--- src/rtl/data_memory_arbiter.sv ---
// data_memory_arbiter: round-robin sharing of one sync data memory plus switch/LED I/O word between ports A and B
//   clock/reset          : system clock, synchronous active-high reset
//   a_*/b_*              : requester ports (req, write, addr, wdata in; grant, rvalid, rdata out)
//   mem_addr/wdata/we    : memory drive; mem_rdata returns one cycle after the address
//   switches/leds        : board I/O at IO_ADDR
module data_memory_arbiter #(
  parameter logic [15:0] IO_ADDR = 16'd255
) (
  input  logic        clock,
  input  logic        reset,
  input  logic        a_req,
  input  logic        a_write,
  input  logic [15:0] a_addr,
  input  logic [15:0] a_wdata,
  output logic        a_grant,
  output logic        a_rvalid,
  output logic [15:0] a_rdata,
  input  logic        b_req,
  input  logic        b_write,
  input  logic [15:0] b_addr,
  input  logic [15:0] b_wdata,
  output logic        b_grant,
  output logic        b_rvalid,
  output logic [15:0] b_rdata,
  output logic [15:0] mem_addr,
  output logic [15:0] mem_wdata,
  output logic        mem_we,
  input  logic [15:0] mem_rdata,
  input  logic [15:0] switches,
  output logic [15:0] leds
);
  logic        last_b, p_valid, p_b, p_io, grant, sel_write, sel_io;
  logic [15:0] p_sw, a_hold, b_hold, rd;
  always_comb begin
    a_grant   = !reset & a_req & (!b_req | last_b);
    b_grant   = !reset & b_req & (!a_req | !last_b);
    grant     = a_grant | b_grant;
    mem_addr  = b_grant ? b_addr : a_addr;
    mem_wdata = b_grant ? b_wdata : a_wdata;
    sel_write = b_grant ? b_write : a_write;
    sel_io    = mem_addr == IO_ADDR;
    mem_we    = grant & sel_write & !sel_io;
    rd        = p_io ? p_sw : mem_rdata;
    // reset gating drops a read that was in flight when reset arrived
    a_rvalid  = !reset & p_valid & !p_b;
    b_rvalid  = !reset & p_valid & p_b;
    // mem_rdata is only live in the return cycle, so rdata is held otherwise
    a_rdata   = a_rvalid ? rd : a_hold;
    b_rdata   = b_rvalid ? rd : b_hold;
  end
  always_ff @(posedge clock) begin
    if (reset) begin
      last_b  <= 1'b1;
      p_valid <= 1'b0;
      p_b     <= 1'b0;
      p_io    <= 1'b0;
      p_sw    <= '0;
      a_hold  <= '0;
      b_hold  <= '0;
      leds    <= '0;
    end else begin
      if (grant) last_b <= b_grant;
      p_valid <= grant & !sel_write;
      p_b     <= b_grant;
      p_io    <= sel_io;
      p_sw    <= switches;
      if (grant & sel_write & sel_io) leds <= mem_wdata;
      if (a_rvalid) a_hold <= rd;
      if (b_rvalid) b_hold <= rd;
    end
  end
endmodule

--- config.mk ---
export PLATFORM = ihp-sg13g2
export DESIGN_NAME = data_memory_arbiter
export DESIGN_NICKNAME = d
export VERILOG_FILES = /design/src/rtl/data_memory_arbiter.sv
export SDC_FILE = /design/constraint.sdc
export NUM_CORES = 1
export LEC_CHECK = 0
export ABC_AREA = 1
export BUFFER_PORTS_ARGS = -buffer_cell sg13g2_buf_2
export CAP_MARGIN = 20
export CORE_MARGIN = 17
export CORE_UTILIZATION = 53
export DETAILED_ROUTE_END_ITERATION = 6
export PLACE_DENSITY_LB_ADDON = 0.05
export SKIP_LAST_GASP = 1
export SYNTH_ARGS = -nofsm -noshare
export SYNTH_HDL_FRONTEND = slang
export SYNTH_SLANG_ARGS = --single-unit
--- constraint.sdc ---
create_clock -name clock -period 3.25 [get_ports clock]
set_clock_uncertainty 0.2 [all_clocks]
set_input_delay 0.1625 -clock clock [delete_from_list [all_inputs] [get_ports clock]]
set_output_delay 0.1625 -clock clock [all_outputs]
set_load 0.005 [all_outputs]
==> results of run 1 <==
-- state kept, by name, indices dropped and copies added, names as in the netlist --
register / count
a_hold: 16
b_hold: 16
leds: 16
p_sw: 16
last_b: 1
p_b: 1
p_io: 1
p_valid: 1
-- cells by family (layout without fill, tap and decap cells) --
group / after synthesis / in the layout / synth area share [%]
compound gates: 51 / 51 / 6.84
buf+inv: 61 / 363 / 6.33
flops: 68 / 68 / 49.2
mux: 16 / 16 / 4.29
other cells: 1 / 68 / 0.107
simple gates: 268 / 268 / 33.2
-- through the flow --
step	setup WS [ps]	hold WS (ps)	total power, uW
after global routing	2.02	16.3	2100
after global placement	1260	95.9	1350
after detailed placement	1150	99.4	1350
final	155	26.3	2020
after floorplan	1660	36.3	1260
after CTS	50.1	0.131	2020
-- layer usage --
layer	global-route usage [%]	share of wire, %	up-vias	wire length, um
Metal1	-	-	2172	-
Metal2	34.2	58	1906	11000
Metal3	16.2	39	122	7370
Metal4	0.214	3.9	0	739
Metal5	0	0	-	0
-- final timing paths --
check,start,to,slack [ps],cells past startpoint
worst max-delay path,reset,mem_we,160,18
worst max register to register,last_b$_SDFFE_PP1P_,leds[4]$_SDFFE_PP0P_,830,16
worst min register to register,b_hold[5]$_SDFF_PP0_,b_hold[5]$_SDFF_PP0_,110,2
worst min-delay path,a_wdata[13],leds[13]$_SDFFE_PP0P_,30,6
-- worst max-delay path, delay by kind of cell --
| kind | cells | cell delay [ps] |
|---|---|---|
| AND/OR/NAND/NOR | 9 | 590 |
| buffers and inverters | 9 | 1970 |
-- cells in the final DEF, fill, tap and decap left out --
| master | instances |
|---|---|
| buf_2 | 186 |
| inv_2 | 1 |
| o21ai_1 | 18 |
| dfrbpq_1 | 68 |
| and2_1 | 1 |
| inv_1 | 48 |
| mux2_1 | 16 |
| dlygate4sd3_1 | 70 |
| buf_8 | 17 |
| buf_1 | 39 |
| buf_4 | 2 |
| nor2_2 | 4 |
| tiehi | 68 |
| nand2b_1 | 30 |
| nand2b_2 | 10 |
| nand2_2 | 5 |
| nand3_1 | 28 |
| a21oi_1 | 33 |
| nor2b_1 | 34 |
| nand2_1 | 146 |
| nor3_1 | 2 |
| nand3b_1 | 4 |
| nor2_1 | 4 |
-- power by group through the flow --
stage,sequential [uW],clock (uW),combinational [uW]
2_1_floorplan,1170,0,90.9
3_3_place_gp,1170,0,179
3_5_place_dp,1170,0,184
4_1_cts,1160,631,238
5_1_grt,1160,675,268
6_report,1160,621,247
-- area by class of cell --
cell class	count	area share [%]
clock inverters	12	0.614
repair buffers	297	29.6
inverters	37	1.91
tie cells	68	4.64
flip-flops and latches	68	31.3
clock buffers	17	3.69
multi-input cells	335	28.2
-- timing repair --
| item | in CTS | in global routing |
|---|---|---|
| resized for setup | 0 | 5 |
| hold buffers | 70 | 0 |
| endpoints found under the setup margin | 0 | 1 |
| setup buffers | 0 | 4 |
| endpoints found under the hold margin | 68 | 0 |
==> flow_summary.toml, run 1 <==
[sta]
worst_pin_slew_ps = 545
slew_headroom_pct = 78.3
hold_violations = 0
rsz0062_at_grt = "false"
drv_fanout = 1
fmax_mhz = 323
setup_viol = 0
period_share_pct = 95.2
slew_violations = 0
min_period_ps = 3090
tns_ps = 0

[placement]
gp_congestion = 0.586
place_inst = 731
post-dp-hpwl_mm = 13.4
port_buffers = 186
placedInstanceArea_um2 = 8980

[drt]
drc_errors = 0
drt_iter0_markers = 219
dr.pass1.iters = 4
drt.antenna.violating_nets = 0
vias_per_cell = 5.04
via_count = 4200
wl_mm = 19.1
wl_per_cell_um = 22.9

[floorplan]
die_w_um = 147
rows = 29
core_area_um2 = 12300
initial_utilization_pct = 54.9
taps = 0
die_area_um2 = 21600
die_h_um = 147
pin_count = 187

[critical_path]
startpoint_type = "input pin"
crit_chain = "dlygate4sd3_1 > buf_2 > nor2_2 > dlygate4sd3_1 > nand2_2 > inv_2 > nand2_1 > nand2_2 > dlygate4sd3_1 > nand2_2 > dlygate4sd3_1 > nor2_2 > nand2_1 > nor2_2 > buf_8 > buf_4 > nor2b_1 > buf_2"
crit_path_frequent_cell = "dlygate4sd3_1"
slowest_stage = "dlygate4sd3_1"
critPathKind = "in -> out"
worstPathRequired_ps = 2890
crit_arrival_ps = 2730
end_kind = "output pin"
worstPathMaxFanout = 8
critPathMaxStageDelay_ps = 400

[synth]
ys_seq_area_share_pct = 49.2
synth_cell_types = 22
synth_top_area_share_pct = 49.2
yosysTopAreaCell = "dfrbpq_1"
synth_ff_type = "dfrbpq_1"
syn_area_um2 = 6760
syn_area_per_cell_um2 = 14.5
yosys-top-cells-count = "146 x nand2_1, 68 x dfrbpq_1, 36 x inv_1, 34 x nor2b_1, 33 x a21oi_1"
synth_most_common_cell = "nand2_1"
yosys_warnings = 1
yosys-top-cells-area = "dfrbpq_1 49%, nand2_1 16%, nor2b_1 4.6%"
syn_inst = 465
ys_seq_elements = 68

[pwr]
intPower_uw = 1670
p_sw_share_pct = 17.4
power_density_nw_per_um2 = 190
switchingPower_uw = 353
max-vdd-ir-drop_v = 0.00354
leakage_uw = 0.193
power.share.clock_pct = 30.7
combPwrFrac_pct = 12.2
seqPwrFrac_pct = 57.1

[cells_and_area]
multiInputGateArea_um2 = 3000
area_delta_synth_final_pct = 57.2
layout-drive-gt1-share_pct = 27.0
final_util_pct = 86.4
fillers = 481
finalNonFillerCells = 834
fin_area_um2 = 10600
seqCellArea_um2 = 3330
antennaDiodeCount = 0
nNetsFinal = 926

[clock_tree]
cts.root.buffer_cell = "buf_4"
clk_pin_slew_ps = 30
cts_tree = "done"
htree_levels = 4
numCtsBuffers = 17
cts_max_path_buffers = 2
clkSinkCount = 68
clk_latency_ps = 330

[status]
violations = "fanout limit"
outcome = "finished with violations"

[global_route]
grt_overflow = 0
grt_max_degree = 17
grt_pass1_wl_mm = 29.0
grt_usage_pct = 12.1
first_global_vias = 4245
antenna_found_initial = 0

[hold_path]
hp-class = "in -> reg"

[flow_run]
maxCapViolCount = 0
Note: power is estimated with default switching activity, not from simulation.
==> run 2, diff against run 1 <==
--- a/config.mk
+++ b/config.mk
@@ -12,6 +12,7 @@
 export CORE_UTILIZATION = 53
 export DETAILED_ROUTE_END_ITERATION = 6
 export PLACE_DENSITY_LB_ADDON = 0.05
+export REMOVE_ABC_BUFFERS = 1
 export SKIP_LAST_GASP = 1
 export SYNTH_ARGS = -nofsm -noshare
 export SYNTH_HDL_FRONTEND = slang
==> run 2 against run 1 <==
- the flow still finishes with violations (fanout limit)
- largest power group unchanged
- die area unchanged
- via count fell by 3.5%
- non-clock buffer count shrank 19
- sequential power is essentially flat
==> flow_summary.toml, run 2 (synthesis gave the netlist of run 1 again) <==
[status]
outcome = "finished with violations"
violations = "fanout limit"

[flow_run]
maxCapViolCount = 0

[critical_path]
critPathKind = "in -> out"
r2r-end = "leds[12]$_SDFFE_PP0P_"
critPathCapture = "mem_we"
crit_chain = "dlygate4sd3_1 > buf_2 > nand2_2 > nand2_2 > buf_1 > buf_1 > buf_1 > nand2_1 > nand2_1 > nand2_1 > nor2_1 > nand2_1 > nor2_2 > buf_1 > buf_1 > nor2b_1 > buf_2"
rrSetupSlack_ps = 1020
critPathMaxStageDelay_ps = 350
end_kind = "output pin"
reg2reg_from = "last_b$_SDFFE_PP1P_"
startpoint_type = "input pin"
crit_path_frequent_cell = "buf_1"
reg2regPathDepth = 13
worstPathRequired_ps = 2890
crit_arrival_ps = 2210
startpoint = "a_req"
worstPathMaxFanout = 8
slowest_stage = "dlygate4sd3_1"

[pwr]
leakage_uw = 0.212
power_density_nw_per_um2 = 194
max-vdd-ir-drop_v = 0.00224

[floorplan]
core_area_um2 = 12300
rows = 29
initial_utilization_pct = 54.9
pin_count = 187
die_h_um = 147
taps = 0
die_area_um2 = 21600
die_w_um = 147

[sta]
tns_ps = 0
min_period_ps = 2570
period_share_pct = 79.0
drv_fanout = 1
slew_violations = 0
hold_violations = 0
fmax_mhz = 389
slew_headroom_pct = 78.4
rsz0062_at_grt = "false"
worst_pin_slew_ps = 542
setup_viol = 0

[global_route]
grt_max_degree = 17
grt_pass1_wl_mm = 28.0
grt_usage_pct = 11.6
grt_overflow = 0
antenna_found_initial = 0
first_global_vias = 4109

[placement]
post-dp-hpwl_mm = 13.8
gp_congestion = 0.613
place_inst = 732
port_buffers = 186

[clock_tree]
post_cts_resized = 0
cts_hold_buffers = 54
clk_latency_ps = 330
cts_tree = "done"
numCtsBuffers = 17
clkSinkCount = 68
clk_pin_slew_ps = 30
cts.root.buffer_cell = "buf_4"
cts_max_path_buffers = 2
htree_levels = 4
cts_setup_buffers = 0

[cells_and_area]
fillers = 469
mostFrequentLayoutCell = "buf_2"
area_delta_synth_final_pct = 52.7
multiInputGateArea_um2 = 3000
final_util_pct = 83.9
finalNonFillerCells = 815
layout-drive-gt1-share_pct = 27.4
seqCellArea_um2 = 3330
mostFrequentLayoutCells = "186 x buf_2, 146 x nand2_1, 68 x dfrbpq_1, 68 x tiehi, 54 x dlygate4sd3_1"
nNetsFinal = 907
antennaDiodeCount = 0

[drt]
wl_mm = 18.2
wl_per_cell_um = 22.3
dr.pass1.iters = 5
via_count = 4053
drc_errors = 0
drt.antenna.violating_nets = 0
drt_iter0_markers = 253
vias_per_cell = 4.97

[hold_path]
hp-class = "in -> reg"
-- run 2: metrics by stage --
stage | power [uW] | hold slack [ps] | instance area (um2) | setup slack (ps)
after floorplan | 1250 | 15.2 | 7030 | 1040
after CTS | 2010 | 1.39 | 10300 | 743
after global routing | 2080 | 18.0 | 10300 | 486
after detailed placement | 1350 | 100 | 8990 | 1120
final | 2000 | 4.37 | 10300 | 681
after global placement | 1350 | 93.9 | 8990 | 1220
-- run 2: worst min-delay path by stage --
| stage | cells after the start | slack (ps) | from | endpoint |
|---|---|---|---|---|
| 2_1_floorplan | 1 | 20 | reset | a_hold[0]$_SDFF_PP0_ |
| 3_3_place_gp | 2 | 90 | a_hold[6]$_SDFF_PP0_ | a_hold[6]$_SDFF_PP0_ |
| 3_5_place_dp | 2 | 100 | a_hold[12]$_SDFF_PP0_ | a_hold[12]$_SDFF_PP0_ |
| 4_1_cts | 5 | 1 | b_wdata[10] | leds[10]$_SDFFE_PP0P_ |
| 5_1_grt | 5 | 20 | b_wdata[10] | leds[10]$_SDFFE_PP0P_ |
| 6_report | 5 | 4 | b_wdata[10] | leds[10]$_SDFFE_PP0P_ |
-- run 2: layer usage --
metal / track usage, % / share of wire [%] / vias up / wire, um
Metal3: 16.3 / 40 / 133 / 7360
Metal5: 0 / 0.24 / - / 43
Metal2: 31.4 / 55 / 1778 / 10100
Metal4: 0.428 / 4.0 / 6 / 725
Metal1: - / - / 2136 / -
-- run 2: report_power, final --
part | switching [uW] | internal, uW | total, uW
clock network | 234 | 381 | 615
registers | 3.81 | 1150 | 1160
logic | 106 | 126 | 233
total | 344 | 1660 | 2000
-- run 2: final cells by class --
| class | count | share of cell area [%] |
|---|---|---|
| Clock buffer | 17 | 3.79 |
| Clock inverter | 12 | 0.632 |
| Inverter | 37 | 1.97 |
| Multi-Input combinational cell | 335 | 29.0 |
| Sequential cell | 68 | 32.3 |
| Tie cell | 68 | 4.78 |
| Timing Repair Buffer | 278 | 27.5 |
-- run 2: worst max-delay path, delay by kind of cell --
family	cells	cell delay, ps
buffers and inverters	8	1320
and+or+nand+nor	9	720
==> run 3, diff against run 2 <==
--- a/config.mk
+++ b/config.mk
@@ -9,7 +9,7 @@
 export BUFFER_PORTS_ARGS = -buffer_cell sg13g2_buf_2
 export CAP_MARGIN = 20
 export CORE_MARGIN = 17
-export CORE_UTILIZATION = 53
+export CORE_UTILIZATION = 49
 export DETAILED_ROUTE_END_ITERATION = 6
 export PLACE_DENSITY_LB_ADDON = 0.05
 export REMOVE_ABC_BUFFERS = 1
==> constraint.sdc (replaced) <==
create_clock -name clock -period 2.58 [get_ports clock]
set_clock_uncertainty 0.2 [all_clocks]
set_input_delay 0.129 -clock clock [delete_from_list [all_inputs] [get_ports clock]]
set_output_delay 0.129 -clock clock [all_outputs]
set_load 0.005 [all_outputs]
==> run 3 against run 2 <==
- the flow still finishes with violations (fanout limit)
- routed wire length decreased by 1.3%
- setup slack got worse by 460 ps
- first-iteration DRC count decreased by 27%
- flip-flop and latch count unchanged
- via count decreased by 1.3%
- core utilization decreased by 3.5 points
- count of clock-buffer cells in the layout unchanged
==> flow_summary.toml, run 3 (synthesis gave the netlist of run 1 again) <==
[drt]
drc_errors = 0
dr.pass1.iters = 4
drt_iter0_markers = 184
via_count = 4000
wl_per_cell_um = 21.5
wl_mm = 17.9
vias_per_cell = 4.78
drt.antenna.violating_nets = 0

[critical_path]
cpLargestDelayFamily = "buffers and inverters"
worstPathMaxFanout = 8
rrSetupSlack_ps = 400
worstPathRequired_ps = 2250
critPathMaxStageDelay_ps = 370
end_kind = "output pin"
critPathKind = "in -> out"
startpoint_type = "input pin"
critical_path_buf_inv_count = 7
crit_chain = "dlygate4sd3_1 > buf_2 > nor2_2 > buf_1 > buf_1 > nand3_1 > nand2_1 > nand2_1 > nor2_1 > nand2_1 > nor2_2 > buf_1 > buf_2 > nor2b_1 > buf_2"
slowest_stage = "dlygate4sd3_1"
crit_arrival_ps = 2030

[floorplan]
rows = 30
die_h_um = 151
core_area_um2 = 13300
pin_count = 187
die_area_um2 = 22900
initial_utilization_pct = 50.9
taps = 0
die_w_um = 151

[pwr]
power_density_nw_per_um2 = 239
p_sw_share_pct = 17.1
power.share.clock_pct = 30.5
combPwrFrac_pct = 12.4
seqPwrFrac_pct = 57.1
intPower_uw = 2110
switchingPower_uw = 435
leakage_uw = 0.252
max-vdd-ir-drop_v = 0.00787

[sta]
worst_slack_ps = 224
slew_violations = 0
hold_violations = 0
slew_headroom_pct = 87.0
worst_pin_slew_ps = 325
drv_fanout = 1
setup_viol = 0
tns_ps = 0
period_share_pct = 91.3
rsz0062_at_grt = "false"
fmax_mhz = 424
min_period_ps = 2360

[flow_run]
maxCapViolCount = 0

[global_route]
antenna_found_initial = 0
first_global_vias = 4211
grt_overflow = 0
grt_usage_pct = 10.8
grt_pass1_wl_mm = 28.2
grt_max_degree = 17

[clock_tree]
clk_pin_slew_ps = 30
cts.root.buffer_cell = "buf_4"
cts_setup_buffers = 0
htree_levels = 4
cts_max_path_buffers = 2
clkSinkCount = 68
clk_latency_ps = 330
numCtsBuffers = 17
cts_tree = "done"

[cells_and_area]
mostFrequentLayoutCells = "188 x buf_2, 146 x nand2_1, 75 x dlygate4sd3_1, 68 x dfrbpq_1, 68 x tiehi"
antennaDiodeCount = 0
mostFrequentLayoutCell = "buf_2"
area_delta_synth_final_pct = 57.8
nNetsFinal = 928
layout-drive-gt1-share_pct = 26.9

[status]
violations = "fanout limit"
outcome = "finished with violations"

[placement]
gp_congestion = 0.604
post-dp-hpwl_mm = 13.3
port_buffers = 186
place_ws_ps = 485

[hold_path]
hp-class = "in -> reg"
## run 3: changes by cell type in the layout (fill, tap and decap cells not counted), sizes merged
cell	before	now
dlygate4sd3	54	75
## run 3: metrics by stage
stage               total power [uW]  hold WS (ps)  utilization [%]  cell area, um2  cells
floorplan                       1570         -18.3                -            7030    508
global placement                1700          81.6             67.7            8990    732
detailed placement              1700          82.4             67.7            8990    732
CTS                             2550          12.7             80.4           10700    836
global route                    2640          40.8             80.4           10700    836
finish                          2550          24.0             80.4           10700    836
## run 3: power groups by stage
| stage | combinational, uW | clock, uW | sequential [uW] |
|---|---|---|---|
| 2_1_floorplan | 102 | 0 | 1470 |
| 3_3_place_gp | 227 | 0 | 1470 |
| 3_5_place_dp | 232 | 0 | 1470 |
| 4_1_cts | 308 | 788 | 1460 |
| 5_1_grt | 345 | 843 | 1460 |
| 6_report | 315 | 777 | 1460 |
## run 3: timing repair
action	4_1_cts	5_1_grt
gates resized for setup	0	1
setup endpoints to repair	0	1
hold buffers	75	0
endpoints found under the hold margin	68	0
## run 3: cell type report
type / instances / area (um2)
repair buffers: 299 / 3190
inverters: 37 / 203
clock buffers: 17 / 392
flip-flops and latches: 68 / 3330
multi-input cells: 335 / 3000
tie cells: 68 / 494
fillers: 560 / 2610
clock inverters: 12 / 65.3
## run 3: final timing paths
| check | startpoint | cells after the start | to |
|---|---|---|---|
| min reg2reg | b_hold[15]$_SDFF_PP0_ | 2 | b_hold[15]$_SDFF_PP0_ |
| max reg2reg | last_b$_SDFFE_PP1P_ | 11 | p_io$_SDFF_PP0_ |
| max | reset | 15 | mem_we |
| min | a_wdata[11] | 6 | leds[11]$_SDFFE_PP0P_ |
## run 3: metal layers
layer | routed length (um) | global-route usage, % | share of wire [%] | vias up
Metal3 | 7570 | 16.0 | 42 | 67
Metal1 | - | - | - | 2174
Metal5 | 0 | 0 | 0 | -
Metal4 | 373 | 0.276 | 2.1 | 0
Metal2 | 10000 | 28.3 | 56 | 1759
## run 3: worst register-to-register path, stage delays in order (launching register included)
cell           delay [ps]
dfrbpq_1              190
nand2_2                50
buf_1                 160
buf_1                 180
nand3_1               120
nand2_1                90
nand2_1                70
nor2_1                 70
nand2_1                90
dlygate4sd3_1         400
nor3_1                 90
dlygate4sd3_1         390
